===== src/rtl/sha256_spi_frontend.sv =====
// SPI mode-3 slave front end for the SHA-256 register file.
// SCK, SS_n and MOSI are oversampled in i_clk. Each 16-bit frame {n_r_w, addr, data} becomes one
// write or read strobe. Read data is returned on MISO during the following frame.
module sha256_spi_frontend #(
    parameter int unsigned ADDR_W      = 7,
    parameter int unsigned DATA_W      = 8,
    parameter int unsigned SYNC_STAGES = 2
) (
    input  logic              i_clk,
    input  logic              i_rst_n,
    input  logic              i_sck,
    input  logic              i_ss_n,
    input  logic              i_spi_mosi,
    output logic              o_spi_miso,
    output logic              o_wr_en,
    output logic              o_rd_en,
    output logic [ADDR_W-1:0] o_addr,
    output logic [DATA_W-1:0] o_wdata,
    input  logic [DATA_W-1:0] i_rdata,
    output logic              o_frame_err
);

    localparam int unsigned FRAME_W = 1 + ADDR_W + DATA_W;
    localparam int unsigned CNT_W   = $clog2(FRAME_W + 1);
    localparam int unsigned FILL_W  = $clog2(SYNC_STAGES + 1);

    typedef enum logic [2:0] {StWaitIdle, StIdle, StShift, StCommit, StWaitSs} state_e;

    state_e               state_q, state_d;
    logic [SYNC_STAGES-1:0] sck_sync_q, sck_sync_d;
    logic [SYNC_STAGES-1:0] ss_sync_q, ss_sync_d;
    logic [SYNC_STAGES-1:0] mosi_sync_q, mosi_sync_d;
    logic [FILL_W-1:0]    fill_q, fill_d;
    logic [CNT_W-1:0]     bit_cnt_q, bit_cnt_d;
    logic [FRAME_W-1:0]   shift_rx_q, shift_rx_d;
    logic [FRAME_W-1:0]   shift_tx_q, shift_tx_d;
    logic                 miso_q, miso_d;
    logic                 wr_en_q, wr_en_d;
    logic                 rd_en_q, rd_en_d;
    logic                 rd_pend_q, rd_pend_d;
    logic                 frame_err_q, frame_err_d;
    logic [ADDR_W-1:0]    addr_q, addr_d;
    logic [DATA_W-1:0]    wdata_q, wdata_d;
    logic [ADDR_W-1:0]    last_rd_addr_q, last_rd_addr_d;
    logic [DATA_W-1:0]    tx_hold_q, tx_hold_d;

    logic sck_rise, sck_fall, ss_n_s, mosi_s, frame_done;

    // Synchroniser chains; index 0 is the newest sample.
    always_comb begin
        sck_sync_d  = {sck_sync_q[SYNC_STAGES-2:0], i_sck};
        ss_sync_d   = {ss_sync_q[SYNC_STAGES-2:0], i_ss_n};
        mosi_sync_d = {mosi_sync_q[SYNC_STAGES-2:0], i_spi_mosi};
    end

    // Edge detect on the last two synchroniser stages.
    always_comb begin
        sck_rise = sck_sync_q[SYNC_STAGES-2] & ~sck_sync_q[SYNC_STAGES-1];
        sck_fall = ~sck_sync_q[SYNC_STAGES-2] & sck_sync_q[SYNC_STAGES-1];
        ss_n_s   = ss_sync_q[SYNC_STAGES-1];
        mosi_s   = mosi_sync_q[SYNC_STAGES-1];
    end

    // Frame FSM: next state, shift registers and strobes.
    always_comb begin
        state_d        = state_q;
        fill_d         = fill_q;
        bit_cnt_d      = bit_cnt_q;
        shift_rx_d     = shift_rx_q;
        shift_tx_d     = shift_tx_q;
        miso_d         = miso_q;
        wr_en_d        = 1'b0;
        rd_en_d        = 1'b0;
        frame_err_d    = 1'b0;
        addr_d         = addr_q;
        wdata_d        = wdata_q;
        last_rd_addr_d = last_rd_addr_q;
        rd_pend_d      = rd_en_q;
        tx_hold_d      = rd_pend_q ? i_rdata : tx_hold_q;
        frame_done     = 1'b0;

        unique case (state_q)
            StWaitIdle: begin
                miso_d = 1'b0;
                // The chains reset to "deselected"; wait until they hold real pin samples so a
                // reset released mid-frame cannot be mistaken for an idle bus.
                if (fill_q != FILL_W'(SYNC_STAGES)) begin
                    fill_d = fill_q + FILL_W'(1);
                end else if (ss_n_s) begin
                    state_d = StIdle;
                end
            end
            StIdle: begin
                miso_d = 1'b0;
                if (!ss_n_s) begin
                    state_d    = StShift;
                    bit_cnt_d  = '0;
                    shift_tx_d = {1'b0, last_rd_addr_q, tx_hold_q};
                end
            end
            StShift: begin
                if (sck_rise) begin
                    shift_rx_d = {shift_rx_q[FRAME_W-2:0], mosi_s};
                    bit_cnt_d  = bit_cnt_q + CNT_W'(1);
                    if (bit_cnt_q == CNT_W'(FRAME_W - 1)) begin
                        frame_done = 1'b1;
                        state_d    = StCommit;
                        addr_d     = shift_rx_d[FRAME_W-2:DATA_W];
                        if (shift_rx_d[FRAME_W-1]) begin
                            wr_en_d = 1'b1;
                            wdata_d = shift_rx_d[DATA_W-1:0];
                        end else begin
                            rd_en_d        = 1'b1;
                            last_rd_addr_d = shift_rx_d[FRAME_W-2:DATA_W];
                        end
                    end
                end
                if (sck_fall) begin
                    miso_d     = shift_tx_q[FRAME_W-1];
                    shift_tx_d = {shift_tx_q[FRAME_W-2:0], 1'b0};
                end
                // A completing 16th edge wins over a simultaneous deselect.
                if (!frame_done && ss_n_s) begin
                    state_d     = StIdle;
                    miso_d      = 1'b0;
                    frame_err_d = (bit_cnt_d != '0);
                end
            end
            StCommit: begin
                state_d = StWaitSs;
            end
            StWaitSs: begin
                if (ss_n_s) begin
                    state_d = StIdle;
                    miso_d  = 1'b0;
                end
            end
            default: state_d = StWaitIdle;
        endcase
    end

    // State registers, cleared asynchronously.
    always_ff @(posedge i_clk or negedge i_rst_n) begin
        if (!i_rst_n) begin
            state_q        <= StWaitIdle;
            sck_sync_q     <= '1;
            ss_sync_q      <= '1;
            mosi_sync_q    <= '0;
            fill_q         <= '0;
            bit_cnt_q      <= '0;
            shift_rx_q     <= '0;
            shift_tx_q     <= '0;
            miso_q         <= 1'b0;
            wr_en_q        <= 1'b0;
            rd_en_q        <= 1'b0;
            rd_pend_q      <= 1'b0;
            frame_err_q    <= 1'b0;
            addr_q         <= '0;
            wdata_q        <= '0;
            last_rd_addr_q <= '0;
            tx_hold_q      <= '0;
        end else begin
            state_q        <= state_d;
            sck_sync_q     <= sck_sync_d;
            ss_sync_q      <= ss_sync_d;
            mosi_sync_q    <= mosi_sync_d;
            fill_q         <= fill_d;
            bit_cnt_q      <= bit_cnt_d;
            shift_rx_q     <= shift_rx_d;
            shift_tx_q     <= shift_tx_d;
            miso_q         <= miso_d;
            wr_en_q        <= wr_en_d;
            rd_en_q        <= rd_en_d;
            rd_pend_q      <= rd_pend_d;
            frame_err_q    <= frame_err_d;
            addr_q         <= addr_d;
            wdata_q        <= wdata_d;
            last_rd_addr_q <= last_rd_addr_d;
            tx_hold_q      <= tx_hold_d;
        end
    end

    assign o_spi_miso  = miso_q;
    assign o_wr_en     = wr_en_q;
    assign o_rd_en     = rd_en_q;
    assign o_addr      = addr_q;
    assign o_wdata     = wdata_q;
    assign o_frame_err = frame_err_q;

endmodule


===== config.mk =====
export PLATFORM = asap7
export DESIGN_NAME = sha256_spi_frontend
export DESIGN_NICKNAME = d
export VERILOG_FILES = /design/src/rtl/sha256_spi_frontend.sv
export SDC_FILE = /design/constraint.sdc
export NUM_CORES = 1
export LEC_CHECK = 0
export ABC_AREA = 1
export BUFFER_PORTS_ARGS = -buffer_cell BUFx2_ASAP7_75t_R
export CORE_MARGIN = 2
export CORE_UTILIZATION = 40
export CORNER = TC
export DETAILED_ROUTE_END_ITERATION = 10
export SYNTH_ARGS = -nofsm -noshare
export SYNTH_HDL_FRONTEND = slang
export SYNTH_SLANG_ARGS = --single-unit

===== constraint.sdc =====
# times in ps, capacitances in fF
create_clock -name i_clk -period 830 [get_ports i_clk]
set_input_delay 249 -clock i_clk [delete_from_list [all_inputs] [get_ports i_clk]]
set_output_delay 249 -clock i_clk [all_outputs]
set_load 0.5 [all_outputs]

==> impl_metrics.json <==
{
  "synth_cells": 367,
  "power.density_nw_per_um2": 4000,
  "die_h_um": 16.2,
  "yosys-top-cells-area": "DFFASRHQNx1, OAI21x1, NAND3x1",
  "ys_warn_count": 1,
  "hold_viol_final": 0,
  "rsz0062_at_grt": "false",
  "cts_tree": "built",
  "grt_pass1_wl_um": 1700,
  "critical_path_class": "flop to flop",
  "avgSynthCellArea_um2": 0.161,
  "crit_cells": 5,
  "status": "finished clean",
  "placed_area_um2": 65.6,
  "worst_pin_slew_ps": 224,
  "setup.worst_path.start_class": "flop",
  "drt_wl_total_um": 1020,
  "crit_slowest_cell": "OAI21x1",
  "slew_headroom": 0.301,
  "layout_common_cells": "DFFASRHQNx1, TIEHIx1, OAI21x1",
  "cts_setup_buffers": 0,
  "ctsRootBufferMaster": "BUFx4",
  "setup_slack_ps": 402,
  "layout.cells.non_filler": 565,
  "num_antenna_cells": 0,
  "hold_depth": 1,
  "yosysTopAreaCell": "DFFASRHQNx1",
  "path_max_fanout": 29,
  "yosysTopAreaCellShare": 0.524,
  "drc": 0,
  "drive_gt1_frac": 0.170,
  "reg2regPathDepth": 5,
  "post-route-min-period_ps": 428,
  "hold_buffers": 0,
  "grt_use_m4": 0.0197,
  "synth-simple-area-share": 0.173,
  "cts_buffer_depth": 2,
  "finalSetupViolCount": 0,
  "dieArea_um2": 262,
  "drt_pass1_iterations": 2,
  "ys_types": 28,
  "grt_pass1_vias": 3450,
  "power_leakage_nw": 45.6,
  "path_clk_slew_ps": 25,
  "ios": 32,
  "ys_seq_elements": 82,
  "grt_overflow": 0,
  "core_area_um2": 144,
  "final.period_utilization": 0.515,
  "cpPeakStageDelay_ps": 116,
  "crit_arrival_ps": 473,
  "timing.max_cap.violations": 0,
  "synth_comb_area_leader": "compound AO/OA/AOI/OAI gates",
  "vias_per_cell": 6.27,
  "dpl.hpwl_um": 691,
  "syn_area_um2": 59.3,
  "drt_iter0_drc": 81,
  "start_util": 0.412,
  "yosysSeqAreaShare": 0.524,
  "path_delay_family": "simple AND/OR/NAND/NOR gates",
  "rows": 44,
  "dp_slack_ps": 403,
  "finClkSkew_ps": 4.02,
  "required_ps": 875,
  "cts-buffers-inserted": 9,
  "fmax_mhz": 2340,
  "setup_tns_ps": 0,
  "synth_xor_area_frac": 0.0135,
  "syn_to_final_growth_pct": 14.0,
  "grt_usage": 0.0500,
  "cp-end-kind": "flop",
  "clkSinkCount": 82,
  "synth_fa_ha_area_frac": 0,
  "top_usage_layer": "M3",
  "chipWidth_um": 16.2,
  "clock_latency_ps": 64,
  "hold_class": "flop to flop",
  "grtUsagem2": 0.100,
  "h-tree-depth": 3,
  "grt_max_degree": 43,
  "crit_chain": "NAND2x2, NOR2x2, OAI21x1, AND2x4, OAI21x1",
  "ir_worst_vdd_v": 0.00126,
  "post-route-util": 0.470,
  "gp_congestion": 0.543,
  "wl_per_cell_um": 1.81,
  "nets": 485,
  "final_cell_area_um2": 67.5,
  "synth_compound_area_frac": 0.212,
  "worst_path_most_repeated_cell": "OAI21x1",
  "placed_cells": 549,
  "numPortBuffers": 31,
  "m3_usage": 0.106,
  "slew_violations": 0,
  "cts.repair.resized": 0,
  "detail-route-antenna-nets": 0,
  "vias": 3540,
  "path_buf_inv": 0
}
state kept, by name, summed over array words and instances (netlist names):
signal          count
ss_sync_q           2
mosi_sync_q         2
o_rd_en             1
bit_cnt_q           5
shift_tx_q         16
o_spi_miso          1
o_addr              7
tx_hold_q           8
shift_rx_q         15
o_wr_en             1
o_frame_err         1
o_wdata             8
fill_q              2
rd_pend_q           1
sck_sync_q          2
last_rd_addr_q      7
state_q             3
through the flow:
step	hold slack, ps	power, mW
after floorplan	46.6	0.201
after global placement	46.9	0.191
after detailed placement	47.2	0.193
after CTS	46.4	0.273
after global routing	47.3	0.282
final	45.9	0.270
cell families after synthesis:
family,Yosys count
xor+xnor,5
simple gates,97
flops,82
buf+inv,71
other cells,1
compound gates,111
Yosys cell counts:
cell type,number
AND3x1,4
BUFx6f,5
XNOR2x2,1
DFFASRHQNx1,82
BUFx4f,1
OAI21x1,75
BUFx3,2
AND2x4,1
NOR2x2,1
OA21x2,18
NAND3x1,19
NOR2x1,15
XOR2x2,4
BUFx2,10
OR4x1,1
AO21x1,10
NOR3x1,1
AND2x2,3
OR5x1,1
OAI22x1,5
OR3x1,22
INVx2,1
BUFx12f,2
NAND2x1,26
INVx1,50
NAND2x2,3
TIEHIx1,1
AOI21x1,3
final cells by class:
class	instances	area, um2
Multi-Input combinational cell	213	23.6
Clock buffer	14	1.78
Timing Repair Buffer	33	2.49
Clock inverter	2	0.175
Inverter	51	2.25
Fill cell	754	76.2
Tie cell	82	3.59
Tap cell	88	2.57
Sequential cell	82	31.1
power breakdown:
| part | switching [mW] | internal [mW] |
|---|---|---|
| Sequential | 0.0152 | 0.0823 |
| Combinational | 0.0674 | 0.0248 |
| Clock | 0.0397 | 0.0410 |
| Total | 0.122 | 0.148 |
final timing paths:
check | slack [ps] | end | start
max | 402 | shift_tx_q[5]$_DFFE_PN0P_ | state_q[0]$_DFFE_PN0P_
min | 46 | mosi_sync_q[1]$_DFF_PN0_ | mosi_sync_q[0]$_DFF_PN0_
max reg2reg | 402 | shift_tx_q[5]$_DFFE_PN0P_ | state_q[0]$_DFFE_PN0P_
min reg2reg | 46 | mosi_sync_q[1]$_DFF_PN0_ | mosi_sync_q[0]$_DFF_PN0_
max in group asynchronous | 472 | sck_sync_q[1]$_DFF_PN1_ | i_rst_n
min in group asynchronous | 218 | tx_hold_q[2]$_DFFE_PN0P_ | i_rst_n
layer usage:
layer / wire (um) / share of wire
M6: 0 / 0
M4: 67 / 0.066
M5: 29 / 0.028
M2: 374 / 0.37
M7: 0 / 0
M3: 550 / 0.54
(Power assumes the default switching activity.)
